$ cat src/rtl/rsa_pkg.sv
// -----------------------------------------------------------------------------
// rsa_pkg
// Shared definitions for the RSA exponentiation control path:
//   - default exponent / bit-counter widths
//   - multiplier command encodings (op_sel)
//   - sequencer state encoding
// -----------------------------------------------------------------------------
package rsa_pkg;

   localparam int EXP_W_DEFAULT = 32;
   localparam int CNT_W_DEFAULT = 6;

   // op_sel encodings presented to the modular-multiplier datapath
   localparam logic OP_SQUARE = 1'b0;  // R * R
   localparam logic OP_MULT   = 1'b1;  // R * M

   typedef enum logic [2:0] {
      ST_IDLE      = 3'd0,
      ST_LOAD      = 3'd1,
      ST_SQ_ISSUE  = 3'd2,
      ST_SQ_WAIT   = 3'd3,
      ST_MUL_ISSUE = 3'd4,
      ST_MUL_WAIT  = 3'd5,
      ST_NEXT      = 3'd6,
      ST_FINISH    = 3'd7
   } state_e;

endpackage

$ cat src/rtl/rsa_bit_cnt.sv
// -----------------------------------------------------------------------------
// rsa_bit_cnt
// Loadable down-counter tracking how many exponent bits remain.
// Ports:
//   clk, rst_n  clock, synchronous active-low reset (count clears to 0)
//   load        load load_val this cycle (has priority over dec)
//   load_val    value to load
//   dec         decrement by one
//   cnt         current count
//   last        high when cnt == 1 (the bit being processed is the final one)
// -----------------------------------------------------------------------------
module rsa_bit_cnt
   import rsa_pkg::*;
#(
   parameter int CNT_W = CNT_W_DEFAULT
) (
   input  logic             clk,
   input  logic             rst_n,
   input  logic             load,
   input  logic [CNT_W-1:0] load_val,
   input  logic             dec,
   output logic [CNT_W-1:0] cnt,
   output logic             last
);

   logic [CNT_W-1:0] cnt_q;
   logic [CNT_W-1:0] cnt_d;

   // NOTE: assign the default first so every path writes cnt_d; otherwise a latch is inferred.
   always_comb begin
      cnt_d = cnt_q;
      if (load) begin
         cnt_d = load_val;
      end else if (dec) begin
         cnt_d = cnt_q - CNT_W'(1);
      end
   end

   // NOTE: sequential state uses non-blocking assignments so all flops update from pre-edge values.
   always_ff @(posedge clk) begin
      if (!rst_n) begin
         cnt_q <= '0;
      end else begin
         cnt_q <= cnt_d;
      end
   end

   assign cnt  = cnt_q;
   assign last = (cnt_q == CNT_W'(1));

endmodule

$ cat src/rtl/rsa_exp_sequencer.sv
// -----------------------------------------------------------------------------
// rsa_exp_sequencer
// Square-and-multiply control sequencer. Walks the captured exponent MSB-first
// over exp_len bits, issuing one square per bit and one multiply per set bit
// to the modular multiplier over a valid/ready command interface.
// Ports:
//   clk, rst_n  clock, synchronous active-low reset
//   start       begin exponentiation (sampled only in IDLE)
//   exp         exponent, captured on accepted start
//   exp_len     number of significant exponent bits (valid 1..EXP_W)
//   op_valid    command valid to the multiplier
//   op_sel      OP_SQUARE / OP_MULT, stable while op_valid is waiting
//   op_ready    multiplier accepts the command this cycle
//   res_valid   one-cycle completion strobe for the issued command
//   busy        high from LOAD through FINISH
//   done        one-cycle completion pulse
//   err         last start had an invalid exp_len; held until next start
// Configuration macro: RSA_SKIP_UNIT_SQ_EN -- when defined, squares are
//   suppressed until the first multiply has completed (accumulator is still 1).
// -----------------------------------------------------------------------------
module rsa_exp_sequencer
   import rsa_pkg::*;
#(
   parameter int EXP_W = EXP_W_DEFAULT,
   parameter int CNT_W = CNT_W_DEFAULT
) (
   input  logic             clk,
   input  logic             rst_n,
   input  logic             start,
   input  logic [EXP_W-1:0] exp,
   input  logic [CNT_W-1:0] exp_len,
   output logic             op_valid,
   output logic             op_sel,
   input  logic             op_ready,
   input  logic             res_valid,
   output logic             busy,
   output logic             done,
   output logic             err
);

   state_e           state_q, state_d;
   logic [EXP_W-1:0] exp_reg_q, exp_reg_d;
   logic             err_q, err_d;
   logic [CNT_W-1:0] cnt;
   logic             cnt_last;
   logic             start_acc;
   logic             len_bad;
   logic [CNT_W-1:0] bit_idx;
   logic             cur_bit;
   logic             sq_en;

   assign start_acc = (state_q == ST_IDLE) && start;
   assign len_bad   = (cnt == '0) || (cnt > CNT_W'(EXP_W));
   assign bit_idx   = cnt - CNT_W'(1);
   // Mask-and-reduce selects exp_reg[cnt-1] without an over-wide index.
   assign cur_bit   = |(exp_reg_q & (EXP_W'(1) << bit_idx));

`ifdef RSA_SKIP_UNIT_SQ_EN
   logic mul_seen_q, mul_seen_d;

   always_comb begin
      mul_seen_d = mul_seen_q;
      if (start_acc) begin
         mul_seen_d = 1'b0;
      end else if ((state_q == ST_MUL_WAIT) && res_valid) begin
         mul_seen_d = 1'b1;
      end
   end

   always_ff @(posedge clk) begin
      if (!rst_n) begin
         mul_seen_q <= 1'b0;
      end else begin
         mul_seen_q <= mul_seen_d;
      end
   end

   // Squaring 1 is pointless, so squares wait until a multiply has landed.
   assign sq_en = mul_seen_q;
`else
   assign sq_en = 1'b1;
`endif

   rsa_bit_cnt #(
      .CNT_W (CNT_W)
   ) u_bit_cnt (
      .clk      (clk),
      .rst_n    (rst_n),
      .load     (start_acc),
      .load_val (exp_len),
      .dec      ((state_q == ST_NEXT) && !cnt_last),
      .cnt      (cnt),
      .last     (cnt_last)
   );

   // State register
   always_ff @(posedge clk) begin
      if (!rst_n) begin
         state_q <= ST_IDLE;
      end else begin
         state_q <= state_d;
      end
   end

   // Next-state logic
   always_comb begin
      state_d = state_q;
      unique case (state_q)
         ST_IDLE:      if (start) state_d = ST_LOAD;
         ST_LOAD:      state_d = len_bad ? ST_FINISH : ST_SQ_ISSUE;
         ST_SQ_ISSUE: begin
            if (!sq_en) begin
               state_d = cur_bit ? ST_MUL_ISSUE : ST_NEXT;
            end else if (op_ready) begin
               state_d = ST_SQ_WAIT;
            end
         end
         ST_SQ_WAIT:   if (res_valid) state_d = cur_bit ? ST_MUL_ISSUE : ST_NEXT;
         ST_MUL_ISSUE: if (op_ready) state_d = ST_MUL_WAIT;
         ST_MUL_WAIT:  if (res_valid) state_d = ST_NEXT;
         ST_NEXT:      state_d = cnt_last ? ST_FINISH : ST_SQ_ISSUE;
         ST_FINISH:    state_d = ST_IDLE;
         default:      state_d = ST_IDLE;
      endcase
   end

   // Exponent and error registers
   always_comb begin
      exp_reg_d = exp_reg_q;
      err_d     = err_q;
      if (start_acc) begin
         exp_reg_d = exp;
         err_d     = 1'b0;
      end else if ((state_q == ST_LOAD) && len_bad) begin
         err_d = 1'b1;
      end
   end

   always_ff @(posedge clk) begin
      if (!rst_n) begin
         err_q <= 1'b0;
      end else begin
         err_q <= err_d;
      end
   end

   // NOTE: exp_reg is pure data, always reloaded before use, so it carries no reset.
   always_ff @(posedge clk) begin
      exp_reg_q <= exp_reg_d;
   end

   // Outputs: decodes of registered state only, so op_valid never depends on op_ready.
   always_comb begin
      op_valid = 1'b0;
      op_sel   = OP_SQUARE;
      busy     = (state_q != ST_IDLE);
      done     = (state_q == ST_FINISH);
      err      = err_q;
      unique case (state_q)
         ST_SQ_ISSUE:  op_valid = sq_en;
         ST_MUL_ISSUE: begin
            op_valid = 1'b1;
            op_sel   = OP_MULT;
         end
         default: ;
      endcase
   end

endmodule
$ cat config.mk
export PLATFORM = ihp-sg13g2
export DESIGN_NAME = rsa_exp_sequencer
export DESIGN_NICKNAME = d
export VERILOG_FILES = /design/src/rtl/rsa_pkg.sv /design/src/rtl/rsa_bit_cnt.sv /design/src/rtl/rsa_exp_sequencer.sv
export SDC_FILE = /design/constraint.sdc
export NUM_CORES = 1
export LEC_CHECK = 0
export ABC_AREA = 1
export CAP_MARGIN = 0
export CORE_MARGIN = 25
export CORE_UTILIZATION = 35
export CTS_CLUSTER_DIAMETER = 150
export DETAILED_ROUTE_END_ITERATION = 8
export DONT_BUFFER_PORTS = 1
export GPL_ROUTABILITY_DRIVEN = 0
export PLACE_DENSITY = 0.5
export SETUP_SLACK_MARGIN = 0.15
export SLEW_MARGIN = 15
export SYNTH_ARGS = -nofsm -noshare
export SYNTH_HDL_FRONTEND = slang
export SYNTH_SLANG_ARGS = --single-unit
$ cat constraint.sdc
create_clock -name clk -period 1.2 [get_ports clk]
set_clock_uncertainty 0.1 [all_clocks]
set_input_delay 0.06 -clock clk [delete_from_list [all_inputs] [get_ports clk]]
set_output_delay 0.06 -clock clk [all_outputs]
set_load 0.05 [all_outputs]
==> flow_metrics.env, run 1 <==
export IMPL_overflow=0
export IMPL_coreArea_sq_mm=0.0114
export IMPL_slew_headroom_pct=90.3
export IMPL_powerDensity_mw_per_mm2=1080
export IMPL_top_layer="Metal4"
export IMPL_finalSetupViolCount=10
export IMPL_h_tree_depth=3
export IMPL_numCtsBuffers=9
export IMPL_synth_top_area_share_pct=49.9
export IMPL_ant_nets=0
export IMPL_final_setup_worst_slack_ns=-0.108
export IMPL_critPathMaxFanout=5
export IMPL_final_cell_mix="43 x buf_1, 42 x tiehi, 37 x dfrbpq_1"
export IMPL_drc=0
export IMPL_die_height_microns=159
export IMPL_wl_per_cell_microns=22.6
export IMPL_hold_viol_final=10
export IMPL_port_buffers=0
export IMPL_fmax_ghz=0.765
export IMPL_setup_worst_path_start_class="flip-flop"
export IMPL_tapCellCount=0
export IMPL_antenna_found_initial=0
export IMPL_clock_latency_ns=0.24
export IMPL_reg2reg_depth=14
export IMPL_yosysWarnings=1
export IMPL_drv_fanout=0
export IMPL_ir_drop_mv=10.1
export IMPL_viasPerCell=5.06
export IMPL_drive_gt1_share_pct=20.0
export IMPL_tightest_slew_ns=0.243
export IMPL_netlist_area_sq_mm=0.00412
export IMPL_grt_use_total_pct=4.91
export IMPL_p_leak_nw=377
export IMPL_drt_total_wl_microns=9230
export IMPL_holdPathStages=2
export IMPL_area_growth_pct=49.1
export IMPL_grt_max_degree=9
export IMPL_cts_tree="built"
export IMPL_final_common_cell="buf_1"
export IMPL_synth_top_cell_by_area="dfrbpq_1"
export IMPL_dr_pass1_iters=4
export IMPL_clk_pin_slew_worst_paths_ns=0.05
export IMPL_drt_metal2_wl_microns=5090
export IMPL_yosysSeqAreaShare_pct=49.9
export IMPL_synthTopCellsByArea="dfrbpq_1 50%, mux2_1 11%, nand2_1 5.8%, nand3_1 4.2%, a21oi_1 3.7%"
export IMPL_wl_metal4_microns=191
export IMPL_endpoint_kind="flip-flop"
export IMPL_final_nets=448
export IMPL_top_level_ports=48
export IMPL_rsz0062_at_grt="true"
export IMPL_min_path_type="input pin to flip-flop"
export IMPL_clock_sinks=42
export IMPL_clk_path_buf_depth=2
export IMPL_yosysUniqueCellTypes=28
export IMPL_final_util_pct=53.7
export IMPL_wl_metal3_microns=3950
export IMPL_maxCapViolCount=0
export IMPL_drt_iter0_markers=91
export IMPL_ys_ff_latch=42
export IMPL_holdWs_ns=-0.181
export IMPL_syn_avg_cell_area_sq_um=16.4
export IMPL_power_mw=6.62
export IMPL_grt_pass1_wl_microns=13900
export IMPL_die_area_sq_mm=0.0251
export IMPL_antennaDiodeCount=0
export IMPL_min_period_ns=1.31
export IMPL_failed_checks="negative hold slack, negative setup slack"
export IMPL_cp_arrival_ns=1.33
export IMPL_cts_root_buf="buf_4"
export IMPL_dr_total_vias=2069
export IMPL_hpwl_microns=6850
export IMPL_run_status="finished with violations"
export IMPL_syn_inst=252
export IMPL_rows=28
export IMPL_initial_utilization_pct=36.0
export IMPL_path_class="flip-flop to flip-flop"
export IMPL_fp_dieW_microns=159
export IMPL_grt_pass1_vias=2185
export IMPL_drv_slew=0
export IMPL_finalCritPeriodShare_pct=109
export IMPL_cp_required_ns=1.22
-- flip-flops by register name, summed over array words and instances, names as in the netlist --
name,cells
err,1
exp_reg_q,32
u_bit_cnt.cnt,6
state_q,3
-- area by class of cell --
type	count	area, sq um
repair buffers	111	1580
fillers	640	5290
clock inverters	6	32.7
flip-flops and latches	42	2070
inverters	23	136
tie cells	42	305
clock buffers	9	131
multi-input cells	176	1890
-- cells by family (layout without fill, tap and decap cells) --
kind of cell	count (synthesis)	count (layout)	share of synthesized area, %
AOI/OAI and AO/OA	35	35	7.75
xor gates and xnor gates	2	2	0.705
buffers and inverters	33	149	5.99
DFF	42	42	49.9
muxes	25	25	11.0
other	1	42	0.176
and+or+nand+nor	114	114	24.4
-- critical path, stage by stage (launching register included) --
cell and delay, ns:
dfrbpq_2 0.21, buf_2 0.09, buf_1 0.06, nor2_1 0.14, nand4_1 0.15, nand2_1 0.07
nor2_2 0.04, nand2_1 0.04, nor2b_1 0.04, nand2_1 0.04, nand2_1 0.05, nand2_1 0.04
nand2_1 0.05, nand2_1 0.03, a21oi_1 0.05
-- Yosys cell counts (all sizes together) --
master / count
dfrbpq: 42
nand2: 35
mux2: 25
inv: 23
nor2: 22
nand3: 19
a21oi: 17
o21ai: 17
nand4: 12
nor3: 11
buf: 10
nor2b: 6
nand2b: 3
nor4: 3
nand3b: 2
xnor2: 2
a22oi: 1
or3: 1
tiehi: 1
-- per-stage QoR --
step	worst slack (ns)	instances	TNS, ns	area (sq um)
floorplan	-0.236	293	-5.49	4430
global placement	-0.184	334	-1.03	4760
detailed placement	-0.156	334	-0.873	4760
CTS	-0.0814	395	-0.451	5650
global route	-0.233	409	-1.94	6140
finish	-0.108	409	-0.598	6140
-- layer usage --
metal,global-route usage [%],vias up
Metal5,0,-
Metal4,0,0
Metal3,7.82,29
Metal2,12.3,871
Metal1,-,1169
-- timing repair --
| item | in CTS | in global routing |
|---|---|---|
| setup buffers | 14 | 13 |
| hold endpoints to repair | 42 | 10 |
| hold buffers | 32 | 1 |
| resized for setup | 22 | 50 |
| pin swaps | 9 | 12 |
| setup endpoints to repair | 44 | 46 |
-- path summary, 6_finish.rpt --
| check | to | slack, ns | start |
|---|---|---|---|
| hold reg to reg | exp_reg_q[29] | 0.20 | exp_reg_q[29] |
| setup / recovery | state_q[1] | -0.11 | u_bit_cnt.cnt[1] |
| hold / removal | u_bit_cnt.cnt[1] | -0.18 | rst_n |
| setup reg to reg | state_q[1] | -0.11 | u_bit_cnt.cnt[1] |
-- report_power, final --
group / switching (mW) / internal (mW) / total [mW]
clock: 0.331 / 0.291 / 0.622
sequential: 0.287 / 2.80 / 3.08
combinational: 1.32 / 1.59 / 2.91
total: 1.94 / 4.68 / 6.62
Note: power is estimated with default switching activity, not from simulation.
==> run 2: changes to the inputs <==
- CORE_ASPECT_RATIO: default -> 0.8
- TNS_END_PERCENT: default -> 20
==> flow_metrics.env, run 2 (same netlist as run 1, synthesis figures left out) <==
export IMPL_run_status="finished with violations"
export IMPL_failed_checks="negative setup slack"
export IMPL_powerDensity_mw_per_mm2=1060
export IMPL_ant_nets=0
export IMPL_finalSetupViolCount=10
export IMPL_min_from="start"
export IMPL_setup_worst_path_start_class="flip-flop"
export IMPL_port_buffers=0
export IMPL_rsz0062_at_grt="true"
export IMPL_nFillCells=651
export IMPL_drt_total_wl_microns=9110
export IMPL_grt_use_total_pct=5.00
export IMPL_die_area_sq_mm=0.0252
export IMPL_min_period_ns=1.29
export IMPL_final_nets=437
export IMPL_endpoint_kind="flip-flop"
export IMPL_seq_area_sq_mm=0.00207
export IMPL_die_height_microns=147
export IMPL_viasPerCell=5.23
export IMPL_tapCellCount=0
export IMPL_pwr_share_clk_pct=9.8
export IMPL_critPathTopFamily="simple AND/OR/NAND/NOR gates"
export IMPL_grt_max_degree=9
export IMPL_placed_area_sq_mm=0.00480
export IMPL_largest_reg_flops=32
export IMPL_cp_slowest_cell="dfrbpq_2"
export IMPL_tightest_slew_ns=0.231
export IMPL_initial_utilization_pct=36.2
export IMPL_h_tree_depth=3
export IMPL_reg2reg_to="state_q[0]"
export IMPL_drt_iter0_markers=161
export IMPL_cts_root_buf="buf_4"
export IMPL_pre_cts_slack_ns=-0.111
export IMPL_clock_sinks=42
export IMPL_reg2reg_depth=8
export IMPL_grt_pass1_vias=2161
export IMPL_final_cell_mix="42 x tiehi, 42 x dlygate4sd3_1, 38 x buf_1"
export IMPL_overflow=0
export IMPL_holdWs_ns=0.0661
export IMPL_clock_latency_ns=0.23
export IMPL_rr_startpoint="state_q[1]"
export IMPL_fin_area_sq_mm=0.00586
export IMPL_multi_input_area_sq_mm=0.00186
export IMPL_wl_per_cell_microns=22.9
export IMPL_fp_dieW_microns=171
export IMPL_dr_pass1_iters=4
export IMPL_drive_gt1_share_pct=14.3
export IMPL_dr_total_vias=2081
export IMPL_path_buf_inv=1
export IMPL_area_growth_pct=42.3
export IMPL_cts_tree="built"
export IMPL_numCtsBuffers=9
export IMPL_final_setup_worst_slack_ns=-0.0939
export IMPL_antennaDiodeCount=0
export IMPL_hold_viol_final=0
export IMPL_critPathMaxFanout=7
export IMPL_slew_headroom_pct=90.8
export IMPL_ir_drop_mv=36.4
export IMPL_whs_endpoint="exp_reg_q[20]"
export IMPL_holdPathStages=4
export IMPL_hpwl_microns=7010
export IMPL_drc=0
export IMPL_path_class="flip-flop to flip-flop"
export IMPL_comb_power_share_pct=41.1
export IMPL_clk_path_buf_depth=2
export IMPL_p_switching_mw=1.86
export IMPL_fmax_ghz=0.773
export IMPL_p_leak_nw=385
export IMPL_cp_required_ns=1.21
export IMPL_crit_path_max_incr_delay_ns=0.20
export IMPL_cp_arrival_ns=1.30
export IMPL_coreArea_sq_mm=0.0114
export IMPL_drv_fanout=0
export IMPL_largest_register="exp_reg_q"
export IMPL_final_util_pct=51.5
export IMPL_min_path_type="input pin to flip-flop"
export IMPL_clk_pin_slew_worst_paths_ns=0.05
export IMPL_antenna_found_initial=0
export IMPL_p_sw_share_pct=29.7
export IMPL_drv_slew=0
export IMPL_pwr_share_seq_pct=49.1
export IMPL_worstPathCellList="buf_2 > nand2_1 > o21ai_1 > nor2b_1 > nor2_2 > o21ai_1 > nor3_1 > nor3_1"
export IMPL_maxCapViolCount=0
export IMPL_rows=25
export IMPL_top_level_ports=48
export IMPL_grt_pass1_wl_microns=13800
export IMPL_r2r_setup_slack_ns=-0.09
export IMPL_p_int_mw=4.39
export IMPL_finalCritPeriodShare_pct=108
-- run 2: cell types whose count changed in the layout (fill, tap and decap cells not counted), sizes merged --
cell	change
buf	-20
dlygate4sd3	+9
-- run 2: cell type report --
class                           instances  area share, %
Sequential cell                        42           35.2
Multi-Input combinational cell        176           31.7
Timing Repair Buffer                  100           22.7
Tie cell                               42           5.20
Inverter                               23           2.35
Clock buffer                            9           2.23
Clock inverter                          6          0.557
-- run 2: how the worst max path moves through the flow --
stage | startpoint | to | slack [ns] | cells after the start
floorplan | state_q[1] | state_q[1] | -0.24 | 10
global placement | u_bit_cnt.cnt[1] | state_q[1] | -0.13 | 13
detailed placement | u_bit_cnt.cnt[1] | state_q[1] | -0.11 | 11
CTS | u_bit_cnt.cnt[1] | u_bit_cnt.cnt[5] | -0.05 | 11
global route | u_bit_cnt.cnt[1] | state_q[1] | -0.20 | 12
finish | state_q[1] | state_q[0] | -0.09 | 8
-- run 2: tightest hold or removal path: stages --
cell and delay, ns:
inv_1 0.03, nor2_2 0.07, buf_8 0.10, o21ai_1 0.07
-- run 2: repair_timing --
action,CTS,global route
endpoints found under the setup margin,46,46
pin swaps,7,6
endpoints found under the hold margin,42,0
gates resized for setup,23,7
setup buffers,5,2
hold buffers,42,0
-- run 2: layer usage --
layer	vias up	routed length [microns]	track usage (%)
Metal1	1143	-	-
Metal2	885	4420	11.2
Metal3	53	4310	9.01
Metal4	0	374	0
Metal5	-	0	0
-- run 2: stage by stage --
step	power [mW]	cells	TNS (ns)
6_report	6.24	398	-0.535
5_1_grt	6.65	398	-1.51
4_1_cts	6.18	396	-0.285
3_5_place_dp	5.28	334	-0.653
3_3_place_gp	5.27	334	-0.738
2_1_floorplan	4.50	293	-5.49
-- run 2: power by group through the flow --
stage                     sequential (mW)  combinational, mW  clock [mW]
after floorplan                      3.00               1.50           0
after global placement               3.09               2.18           0
after CTS                            3.09               2.45       0.639
after global routing                 3.14               2.81       0.694
final                                3.06               2.57       0.610
after detailed placement             3.10               2.18           0
